## src/rtl/tc_traffic_sensor.sv

```systemverilog
// Traffic sensor for a two-street crossing: per-street car queues drained while green,
// with sticky overflow and illegal-lights error reporting.
module tc_traffic_sensor #(
    parameter int unsigned QW         = 4,
    parameter int unsigned DEPART_CYC = 2
) (
    input  logic          CLK,
    input  logic          RESET,
    input  logic          ARR_A,
    input  logic          ARR_B,
    input  logic [2:0]    L_A,
    input  logic [2:0]    L_B,
    input  logic          CLR_ERR,
    output logic          T_A,
    output logic          T_B,
    output logic [QW-1:0] Q_A,
    output logic [QW-1:0] Q_B,
    output logic          OVF_A,
    output logic          OVF_B,
    output logic          ERR,
    output logic [1:0]    ERR_CODE
);

    localparam int unsigned TW = 4;

    typedef enum logic {
        IDLE = 1'b0,
        FLOW = 1'b1
    } state_t;

    logic [2:0]    lights [2];
    logic [1:0]    arr;
    logic [1:0]    legal;
    logic [1:0]    green;
    logic [1:0]    ovf;
    logic [QW-1:0] q [2];
    logic          conflict;
    logic          err_any;
    logic [1:0]    err_code_nxt;

    assign lights[0] = L_A;
    assign lights[1] = L_B;
    assign arr       = {ARR_B, ARR_A};

    assign conflict = legal[0] & legal[1] & ~L_A[0] & ~L_B[0];
    assign err_any  = ~legal[0] | ~legal[1] | conflict;

    // First-error cause, A illegal outranks B illegal outranks conflict
    always_comb begin
        err_code_nxt = 2'b11;
        if (!legal[0]) begin
            err_code_nxt = 2'b01;
        end else if (!legal[1]) begin
            err_code_nxt = 2'b10;
        end
    end

    always_ff @(posedge CLK or negedge RESET) begin
        if (!RESET) begin
            ERR      <= 1'b0;
            ERR_CODE <= 2'b00;
        end else if (CLR_ERR) begin
            ERR      <= 1'b0;
            ERR_CODE <= 2'b00;
        end else if (!ERR && err_any) begin
            ERR      <= 1'b1;
            ERR_CODE <= err_code_nxt;
        end
    end

    for (genvar i = 0; i < 2; i++) begin : g_street
        state_t        state;
        state_t        state_nxt;
        logic [TW-1:0] timer;
        logic [TW-1:0] timer_nxt;
        logic          depart;
        logic [QW-1:0] cnt;
        logic          ovf_r;

        assign legal[i] = (lights[i] == 3'b001) || (lights[i] == 3'b010) ||
                          (lights[i] == 3'b100);
        assign green[i] = legal[i] & lights[i][2];

        always_ff @(posedge CLK or negedge RESET) begin
            if (!RESET) begin
                state <= IDLE;
                timer <= '0;
            end else begin
                state <= state_nxt;
                timer <= timer_nxt;
            end
        end

        // Timer advances on every cycle the street flows, so the first car leaves
        // DEPART_CYC green cycles after the light turns
        always_comb begin
            state_nxt = state;
            timer_nxt = '0;
            depart    = 1'b0;
            case (state)
                IDLE:    if (green[i] && !conflict) state_nxt = FLOW;
                FLOW:    if (!green[i] || conflict) state_nxt = IDLE;
                default: state_nxt = IDLE;
            endcase
            if (state_nxt == FLOW) begin
                if (timer == TW'(DEPART_CYC - 1)) begin
                    depart = 1'b1;
                end else begin
                    timer_nxt = timer + TW'(1);
                end
            end
        end

        // Arrival and departure in one cycle cancel, even at full
        always_ff @(posedge CLK or negedge RESET) begin
            if (!RESET) begin
                cnt   <= '0;
                ovf_r <= 1'b0;
            end else begin
                if (arr[i] && !depart) begin
                    if (cnt == {QW{1'b1}}) begin
                        ovf_r <= 1'b1;
                    end else begin
                        cnt <= cnt + QW'(1);
                    end
                end else if (depart && !arr[i] && (cnt != '0)) begin
                    cnt <= cnt - QW'(1);
                end
                if (CLR_ERR) begin
                    ovf_r <= 1'b0;
                end
            end
        end

        assign q[i]   = cnt;
        assign ovf[i] = ovf_r;
    end

    assign Q_A   = q[0];
    assign Q_B   = q[1];
    assign OVF_A = ovf[0];
    assign OVF_B = ovf[1];
    assign T_A   = (Q_A != '0);
    assign T_B   = (Q_B != '0);

endmodule
```

## config.mk

```make
export PLATFORM = ihp-sg13g2
export DESIGN_NAME = tc_traffic_sensor
export DESIGN_NICKNAME = d
export VERILOG_FILES = /design/src/rtl/tc_traffic_sensor.sv
export SDC_FILE = /design/constraint.sdc
export NUM_CORES = 1
export LEC_CHECK = 0
export BUFFER_PORTS_ARGS = -buffer_cell sg13g2_buf_2
export CORE_MARGIN = 17
export CORE_UTILIZATION = 41
export CTS_BUF_LIST = sg13g2_buf_8 sg13g2_buf_16
export CTS_CLUSTER_SIZE = 8
export DETAILED_ROUTE_END_ITERATION = 16
export PLACE_DENSITY = 0.73
export SLEW_MARGIN = 20
export SYNTH_ARGS = -nofsm -noshare
export SYNTH_HDL_FRONTEND = slang
export SYNTH_SLANG_ARGS = --single-unit
export TNS_END_PERCENT = 30
```

## constraint.sdc

```tcl
create_clock -name CLK -period 1.3 [get_ports CLK]
set_clock_uncertainty 0.1 [all_clocks]
set_input_delay 0.26 -clock CLK [delete_from_list [all_inputs] [get_ports CLK]]
set_output_delay 0.26 -clock CLK [all_outputs]
set_load 0.005 [all_outputs]
```

* Yosys cells after proc, flatten, opt, wreduce, memory -nomap -nowiden *
Index checks and enable logic that the tools add are counted.

word-level totals
  flip-flop bits (word level) = 23
  input port bits = 11
  output and inout bits = 15

cells by class
  add/sub/neg operators = 6
  eq/ne operators = 12
  mux-type cells = 32
  bitwise gates (word level) = 13
  reduce and logical (&&, ||, !) cells = 36

operator list
  cell                                               count
  two-way mux 4 bit                                  10
  two-way mux 1 bit                                  17
  adder 4 x 1 -> 4 bit (second input constant)       4
  nonzero test 2 bit                                 7
  logical AND 1 bit                                  9
  == test 4 x 1 -> 1 bit (second input constant)     2
  == test 4 bit (second input constant)              2
  logical NOT 1 bit                                  8
  AND reduction 2 bit                                4
  nonzero test 4 bit                                 2
  subtractor 4 x 1 -> 4 bit (second input constant)  2
  == test 3 x 1 -> 1 bit (second input constant)     2
  == test 3 x 2 -> 1 bit (second input constant)     2
  == test 3 bit (second input constant)              2
  logical OR 1 bit                                   6
  two-way mux 2 bit                                  3
  NOT 1 bit                                          6
  bitwise AND 1 bit                                  5
  != test 2 bit (second input constant)              2
  one-hot mux 1 bit (2 select lines)                 2
  OR 1 bit                                           2

* Longest topological paths before layout *
Gate-level depths: netlist (run 1).

  depth in word-level cells = 15
  gate-level depth with buffers = 6
  gate-level depth less buffers = 5

* Least setup slack after synthesis (run 1) *
OpenSTA, ideal clock, no wires.

  kind = register to register
  start point = reg g_street[0].timer[0]
  end point = reg g_street[0].cnt[2], in the netlist Q_A[2]
  arrival = 0.912 ns
  required time = 1.061 ns
  path slack = 0.149 ns
  cell stages (with the launch flop) = 7
  period minus slack after synthesis = 1.151 ns
  path through = dfrbpq_1 nor2b_2 and4_1 buf_8 nand2_2 or4_1 a221oi_1

between the ends
  word-level cells in the longest chain between the ends = 7
  elaborated cells between the ends (all ways) = 11

ends and longest elaborated chain
  what                                                                         RTL line  text
  start, declared                                                              74        logic [TW-1:0] timer;
  start signal, assigned                                                       90        timer <= timer_nxt;
  == test 4 x 1 -> 1 bit *                                                     106       if (timer == TW'(DEPART_CYC - 1)) begin
  two-way mux 1 bit *                                                          106
  two-way mux 1 bit *                                                          105       if (state_nxt == FLOW) begin
  logical NOT 1 bit / logical AND 1 bit (equally long branches)                120, 126
  logical AND 1 bit (on tied branches)                                         120, 126
  != test 2 bit (no source line) / nonzero test 2 bit (equally long branches)  n/a
  AND reduction 2 bit (no source line)                                         n/a
  end signal, assigned                                                         124       cnt <= cnt + QW'(1);
  end signal, assigned                                                         127       cnt <= cnt - QW'(1);
  end, declared                                                                77        logic [QW-1:0] cnt;

Every way passes the cells marked *; elsewhere a longest branch is shown, timed or not.
A chain may end at the register's enable or synchronous reset.

* Final worst setup path (run 1) *
  start point = reg g_street[1].timer[2]
  end point = reg g_street[1].cnt[2], in the netlist Q_B[2]

between the ends
  word-level cells in the longest chain between the ends = 7
  elaborated cells between the ends (all ways) = 11

ends and longest elaborated chain
  what                                                                         RTL line
  start, declared                                                              74
  start signal, assigned                                                       90
  == test 4 x 1 -> 1 bit *                                                     106
  two-way mux 1 bit *                                                          106
  two-way mux 1 bit *                                                          105
  logical NOT 1 bit / logical AND 1 bit (equally long branches)                120, 126
  logical AND 1 bit (on tied branches)                                         120, 126
  != test 2 bit (no source line) / nonzero test 2 bit (equally long branches)  n/a
  AND reduction 2 bit (no source line)                                         n/a
  end signal, assigned                                                         124
  end signal, assigned                                                         127
  end, declared                                                                77

Marked as above.

==> results.cfg, run 1 <==
[timing]
drv_fanout = 0
setup_viol = 0
finalCriticalPeriod_ns = 1.19
setup_tns_ns = 0
slew_violations = 0
slew_headroom_pct = 90.5
fin_crit_sh_pct = 91.5
rsz0062_at_grt = no
worst_slew_pin_slew_ns = 0.238
max_freq_ghz = 0.841
hold_viol = 0

[die]
core_area_mm2 = 0.00548
die_w_um = 111
die_h_um = 111
start_util_pct = 44.4
rows = 19
io_pins = 26
die-area_mm2 = 0.0123
tapCellCount = 0

[cts]
root_buffer = buf_8
h-tree-depth = 2
clk_latency_ns = 0.14
post_cts_resized = 0
cts_tree = built
clkTransAtPathRegs_ns = 0.03
holdBufCountCts = 0
clock-sinks = 21
postCtsSetupBuffers = 0
clockBufferDepth = 2
numCtsBuffers = 5

[worst_hold_path]
hold_start = CLR_ERR
hold_depth = 2
hold_class = primary input to register
hold-path-endpoint = OVF_A

[power]
power_density_mw_per_mm2 = 750
leakage_nw = 177
vdd_drop_max_v = 0.00700
total_power_w = 0.00212

[critical_path]
start_kind = register
crit_arrival_ns = 1.09
timing.rr.start = g_street[1].timer[2]
r2r_end = Q_B[2]
path_max_fanout = 5
endpoint_kind = register
cp.required_ns = 1.20
reg2reg_slack_ns = 0.11
slowest_delay_ns = 0.25
reg2reg_depth = 5
path_class = register to register
crit_chain = nor2_1 > and4_1 > a21oi_2 > a21o_1 > a221oi_1
slowest_stage = and4_1

[route]
drt_pass1_iterations = 4
postRouteAntennaNets = 0
wl_per_cell_um = 22.8
drt_iter0_markers = 136
drc = 0
viasPerCell = 6.51
vias = 1354
wirelength_um = 4740

[layout]
diodes = 0
final_net_count = 218
syn_to_final_growth_pct = 16.2
drive_gt1_share_pct = 17.3

[placed_design]
dpl.hpwl_um = 3760
portBuffers = 25
gp_congestion = 0.488

[run]
maxCapViolations = 0

[synthesis]
ys_seq_area_share_pct = 42.3
synth_warnings = 1
synth_area_per_cell_um2 = 14.6
synth_cells = 167
syn_nets = 178
ys_types = 32
synth_area_mm2 = 0.00243
synth_seq_cells = 21

[global_routing]
track_usage_pct = 5.87
overflow = 0
grt_max_degree = 9
antenna_found_initial = 0
grt_pass1_wl_um = 8150
first_global_vias = 1356

[run_status]
status = complete, no violations
==> critical path: cells and delay by family, from the launching register on <==
family / cells / cell delay (ns)
DFF: 1 / 0.20
and+or+nand+nor: 2 / 0.39
AOI/OAI and AO/OA: 3 / 0.36
==> worst max-delay path by stage <==
stage	depth (start not counted)	slack (ns)	start	endpoint
floorplan	6	0.15	g_street[0].timer[0]	Q_A[2]
global placement	6	0.06	L_B[0]	Q_B[2]
detailed placement	6	0.03	L_A[0]	ERR_CODE[0]
CTS	6	0.11	g_street[0].timer[0]	Q_A[1]
global route	6	0.01	g_street[0].timer[0]	Q_A[1]
finish	5	0.11	g_street[1].timer[2]	Q_B[2]
==> routing by layer <==
layer,global-route usage (%),vias to the layer above,wire length (µm)
Metal5,0,-,4
Metal4,0,4,172
Metal3,9.09,56,2110
Metal2,15.1,609,2450
Metal1,-,685,-
==> through the flow <==
step	instances	setup slack, ns	utilization, %	area [µm²]	hold slack, ns
after detailed placement	200	0.0310	49.1	2690	0.178
after global routing	208	0.0128	51.5	2830	0.178
final	208	0.111	51.5	2830	0.174
after global placement	200	0.0624	49.1	2690	0.172
after CTS	208	0.114	51.5	2830	0.169
after floorplan	167	0.149	-	2430	0.167
==> cells by family after synthesis <==
group                     Yosys count  synth area share (%)
DFF                                21                  42.3
and+or+nand+nor                    87                  32.5
xor gates and xnor gates            8                  4.78
buffers and inverters              17                  5.22
AOI/OAI and AO/OA                  34                  15.1
==> cell type report <==
class                           count  area [µm²]
Clock buffer                        5         118
Clock inverter                      3        16.3
Fill cell                         328        2660
Inverter                           12        65.3
Multi-Input combinational cell    129        1280
Sequential cell                    21        1030
Timing Repair Buffer               38         321
==> layout by cell type (no fill, tap or decap), types with 9 or more instances in the layout <==
cell      count
a21oi_1      10
dfrbpq_1     21
buf_1        13
nand2b_1      9
nand3_1      11
inv_1        15
o21ai_1      11
buf_2        25
nor2_1       24
==> flip-flops by register name, summed over array words and instances (netlist names) <==
name            count
Q_A                 4
ERR_CODE            2
ERR                 1
OVF_B               1
Q_B                 4
g_street.timer      8
OVF_A               1
==> report_power, final <==
group          switching [W]  total, W  internal (W)
registers          0.0000925   0.00111       0.00101
clock network       0.000182  0.000473      0.000291
logic               0.000295  0.000539      0.000244
==> synth_stat cells, drive strengths merged <==
cell     n  share of area (%)
xnor2    1               0.60
dfrbpq  21                 42
buf      5                2.5
and4     2                1.2
nor3     6                2.2
a21o     2                1.0
nor4     2               0.90
a22oi    2               0.89
nand4    4                1.8
nand3   11                4.1
nand2    9                2.8
xor2     7                4.2
or4      2                1.2
or3      2                1.0
inv     12                2.7
nor2b    5                2.2
a21oi   11                4.3
and2     7                2.6
a221oi   8                4.8
nor2    25                7.6
or2      1               0.37
o21ai   11                4.1
nand2b  10                4.0
nand3b   1               0.52
(Power assumes the default switching activity.)
==> run 2, diff against run 1 <==
--- a/config.mk
+++ b/config.mk
@@ -12,6 +12,7 @@
 export CTS_CLUSTER_SIZE = 8
 export DETAILED_ROUTE_END_ITERATION = 16
 export PLACE_DENSITY = 0.73
+export RECOVER_POWER = 50
 export SLEW_MARGIN = 20
 export SYNTH_ARGS = -nofsm -noshare
 export SYNTH_HDL_FRONTEND = slang
==> run 2 against run 1 <==
  * Via count fell by 0.81%
  * Global-route usage did not move
  * Sequential power barely moved
  * Design area fell by 0.51%
  * Critical path type unchanged
  * Highest routed layer unchanged
==> results.cfg, run 2 (synthesis results as in run 1) <==
[route]
maxUsedRoutingLayer = Metal5
drc = 0
viasPerCell = 6.46
wirelength_um = 4780
drt_iter0_markers = 158
wl_metal4_um = 131
vias = 1343
drt_pass1_iterations = 4
wl_metal3_um = 2130
postRouteAntennaNets = 0
wl_metal2_um = 2510
wl_per_cell_um = 23.0

[layout]
final_net_count = 218
diodes = 0
regMostFlops = g_street.timer
final_common_cell = nor2_1
largest_reg_flops = 8
drive_gt1_share_pct = 13.5
n_fill_cell = 335
final_cell_mix = nor2_1 (24), dfrbpq_1 (21), buf_1 (21)
syn_to_final_growth_pct = 15.6

[timing]
worst_slew_pin_slew_ns = 0.239
slew_violations = 0
drv_fanout = 0
max_freq_ghz = 0.842
hold_viol = 0
finalWorstSetupSlack_ns = 0.113
setup_viol = 0
finalCriticalPeriod_ns = 1.19
fin_crit_sh_pct = 91.3
rsz0062_at_grt = no
slew_headroom_pct = 90.5
setup_tns_ns = 0

[critical_path]
path_max_fanout = 5
path_class = register to register
slowest_delay_ns = 0.25
crit_buf_inv = 0
endpoint_kind = register
start_kind = register
crit_family = simple AND/OR/NAND/NOR gates
crit_chain = nor2_1 > and4_1 > a21oi_2 > a21o_1 > a221oi_1
reg2reg_slack_ns = 0.11
crit_arrival_ns = 1.09
slowest_stage = and4_1
cp.required_ns = 1.20

[global_routing]
overflow = 0
track_usage_pct = 5.87
grt_max_degree = 9
first_global_vias = 1356
antenna_found_initial = 0
grt_pass1_wl_um = 8150

[die]
core_area_mm2 = 0.00548
io_pins = 26
die-area_mm2 = 0.0123
start_util_pct = 44.4
die_w_um = 111
rows = 19
tapCellCount = 0
die_h_um = 111

[placed_design]
gp_congestion = 0.488
dpl.hpwl_um = 3760
pre_cts_slack_ns = 0.0310
portBuffers = 25

[worst_hold_path]
hold_class = primary input to register

[cts]
clockBufferDepth = 2
root_buffer = buf_8
clk_latency_ns = 0.14
holdBufCountCts = 0
clkTransAtPathRegs_ns = 0.03
post_cts_resized = 0
clock-sinks = 21
cts_tree = built
h-tree-depth = 2
numCtsBuffers = 5
postCtsSetupBuffers = 0

[power]
vdd_drop_max_v = 0.00701
power_density_mw_per_mm2 = 753
leakage_nw = 177

[run]
maxCapViolations = 0

[run_status]
status = complete, no violations
## run 2: cell count changes in the layout (fill, tap and decap cells not counted)
cell	delta
buf_1	+8
buf_2	-8
## run 2: cell type report
type	instances	area [µm²]	share of cell area (%)
Clock buffer	5	118	4.20
Timing Repair Buffer	38	307	10.9
Inverter	12	65.3	2.32
Sequential cell	21	1030	36.6
Multi-Input combinational cell	129	1280	45.4
Clock inverter	3	16.3	0.581
## run 2: metrics by stage
| step | util [%] | area (µm²) | hold slack (ns) | total power (W) | cells |
|---|---|---|---|---|---|
| 6_report | 51.3 | 2810 | 0.172 | 0.00212 | 208 |
| 5_1_grt | 51.3 | 2810 | 0.178 | 0.00223 | 208 |
| 4_1_cts | 51.5 | 2830 | 0.169 | 0.00212 | 208 |
| 3_5_place_dp | 49.1 | 2690 | 0.178 | 0.00165 | 200 |
| 3_3_place_gp | 49.1 | 2690 | 0.172 | 0.00162 | 200 |
| 2_1_floorplan | - | 2430 | 0.167 | 0.00142 | 167 |
## run 2: worst paths after layout
| kind | start | endpoint | cells past startpoint |
|---|---|---|---|
| max in group asynchronous | RESET | Q_B[3] | 2 |
| setup reg to reg | g_street[1].timer[2] | Q_B[2] | 5 |
| min in group asynchronous | RESET | Q_A[1] | 1 |
| setup / recovery | g_street[1].timer[2] | Q_B[2] | 5 |
| hold reg to reg | ERR_CODE[1] | ERR_CODE[1] | 2 |
| hold / removal | CLR_ERR | OVF_A | 2 |
## run 2: report_power, final
| group | internal (W) | switching, W | total (W) |
|---|---|---|---|
| logic | 0.000236 | 0.000299 | 0.000536 |
| clock network | 0.000291 | 0.000183 | 0.000474 |
| registers | 0.00101 | 0.0000924 | 0.00111 |
| total | 0.00154 | 0.000574 | 0.00212 |
## run 2: worst reg2reg max path, stage delays in order, from the launching register on
cell,delay [ns]
dfrbpq_1,0.19
nor2_1,0.14
and4_1,0.25
a21oi_2,0.12
a21o_1,0.13
a221oi_1,0.11
## run 2: per-layer routing
metal	vias to the layer above	track usage, %
Metal1	681	-
Metal2	615	15.1
Metal4	4	0
Metal3	43	9.09
Metal5	-	0
==> run 3, diff against run 2 <==
--- a/config.mk
+++ b/config.mk
@@ -7,11 +7,10 @@
 export LEC_CHECK = 0
 export BUFFER_PORTS_ARGS = -buffer_cell sg13g2_buf_2
 export CORE_MARGIN = 17
-export CORE_UTILIZATION = 41
+export CORE_UTILIZATION = 50
 export CTS_BUF_LIST = sg13g2_buf_8 sg13g2_buf_16
-export CTS_CLUSTER_SIZE = 8
 export DETAILED_ROUTE_END_ITERATION = 16
-export PLACE_DENSITY = 0.73
+export PLACE_DENSITY = 0.84
 export RECOVER_POWER = 50
 export SLEW_MARGIN = 20
 export SYNTH_ARGS = -nofsm -noshare
==> run 3 against run 2 <==
  * Hold slack worse by 0.011 ns
  * Combinational power is 2% lower
  * Largest cell class unchanged
  * Largest power group unchanged
  * Design area is 0.19% higher
  * Core utilization is 12 points higher
  * Critical path depth stayed put
  * Worst setup slack worse by 0.048 ns
  * Sequential cell count stayed put
==> results.cfg, run 3 (synthesis results as in run 1) <==
[timing]
hold_slack_ns = 0.161
slew_violations = 0
setup_viol = 0
drv_fanout = 0
finalWorstSetupSlack_ns = 0.0643
finalCriticalPeriod_ns = 1.24
slew_headroom_pct = 90.5
worst_slew_pin_slew_ns = 0.238
hold_viol = 0
rsz0062_at_grt = no
max_freq_ghz = 0.809
fin_crit_sh_pct = 95.1
setup_tns_ns = 0

[route]
wl_per_cell_um = 23.6
wl_metal2_um = 2630
wl_metal4_um = 314
wl_metal3_um = 1960
vias = 1397
drt_iter0_markers = 138
drt_pass1_iterations = 4
postRouteAntennaNets = 0
maxUsedRoutingLayer = Metal5
drc = 0
wirelength_um = 4920
viasPerCell = 6.72

[cts]
h-tree-depth = 2
clkTransAtPathRegs_ns = 0.03
root_buffer = buf_8
clock-sinks = 21
numCtsBuffers = 5
clk_latency_ns = 0.14
post_cts_resized = 0
holdBufCountCts = 0
clockBufferDepth = 2
cts_tree = built
postCtsSetupBuffers = 0

[power]
p_switching_w = 0.000571
power_density_mw_per_mm2 = 749
seqPwrFrac_pct = 52.8
swShare_pct = 27.1
total_power_w = 0.00211
p_clk_share_pct = 22.3
intPower_w = 0.00154
pwr-share-comb_pct = 24.9
vdd_drop_max_v = 0.00605
leakage_nw = 116

[placed_design]
dpl.hpwl_um = 3890
portBuffers = 25
pre_cts_slack_ns = 0.00833
gp_congestion = 0.520

[critical_path]
endpoint_kind = register
start_kind = register
path_max_fanout = 5
cp.required_ns = 1.20
reg2reg_depth = 5
slowest_delay_ns = 0.24
slowest_stage = and4_1
path_class = register to register
crit_chain = nor2b_2 > and4_1 > a21oi_2 > a21o_1 > a221oi_1
crit_arrival_ns = 1.13

[run_status]
status = complete, no violations

[die]
tapCellCount = 0
die-area_mm2 = 0.0108
io_pins = 26
start_util_pct = 54.7
die_w_um = 104
core_area_mm2 = 0.00444
rows = 17
die_h_um = 104

[layout]
largest_reg_flops = 8
final_net_count = 218
syn_to_final_growth_pct = 15.8
regMostFlops = g_street.timer
final_common_cell = nor2_1
diodes = 0
final_cell_mix = nor2_1 (23), dfrbpq_1 (21), buf_1 (20)
n_fill_cell = 233
drive_gt1_share_pct = 14.4

[global_routing]
grt_pass1_wl_um = 8090
antenna_found_initial = 0
first_global_vias = 1347
overflow = 0
grt_max_degree = 9
track_usage_pct = 6.86

[worst_hold_path]
hold_depth = 2
hold_class = primary input to register

[run]
maxCapViolations = 0
## run 3: cell types whose count changed in the layout (fill, tap and decap cells not counted)
| cell | before | now |
|---|---|---|
| buf_1 | 21 | 20 |
| nor2_2 | 1 | 2 |
| nor2_1 | 24 | 23 |
| buf_2 | 17 | 18 |
## run 3: layout make-up
type | count | area (µm²) | area share (%)
clock buffer | 5 | 118 | 4.19
clock inverter | 3 | 16.3 | 0.580
inverter | 12 | 65.3 | 2.32
multi-input combinational | 129 | 1280 | 45.4
sequential | 21 | 1030 | 36.5
timing repair buffer | 38 | 308 | 11.0
## run 3: critical path: cells and delay by family, from the launching register on
kind / cells / cell delay (ns)
and+or+nand+nor: 2 / 0.39
DFF: 1 / 0.21
AOI/OAI and AO/OA: 3 / 0.39
## run 3: power by group through the flow
stage,registers [W],clock network [W],logic [W]
2_1_floorplan,0.00110,0,0.000329
3_3_place_gp,0.00111,0,0.000498
3_5_place_dp,0.00112,0,0.000528
4_1_cts,0.00111,0.000477,0.000527
5_1_grt,0.00112,0.000509,0.000583
6_report,0.00111,0.000470,0.000525
## run 3: per-stage QoR
| step | instance area, µm² | utilization [%] | std cells |
|---|---|---|---|
| after floorplan | 2430 | - | 167 |
| after global placement | 2690 | 60.6 | 200 |
| after detailed placement | 2690 | 60.6 | 200 |
| after CTS | 2830 | 63.6 | 208 |
| after global routing | 2820 | 63.4 | 208 |
| final | 2820 | 63.4 | 208 |
## run 3: layer usage
metal   global-route usage [%]  vias up
Metal2                    19.7      628
Metal4                   0.454        2
Metal5                       0        -
Metal1                       -      685
Metal3                    8.82       82
## run 3: worst paths after layout
kind	slack, ns	start	to
max	0.06	g_street[1].timer[0]	Q_B[2]
min	0.16	CLR_ERR	OVF_A
min in group asynchronous	0.38	RESET	ERR_CODE[0]
max in group asynchronous	0.44	RESET	g_street[1].timer[1]
max reg2reg	0.06	g_street[1].timer[0]	Q_B[2]
min reg2reg	0.19	ERR_CODE[1]	ERR_CODE[1]
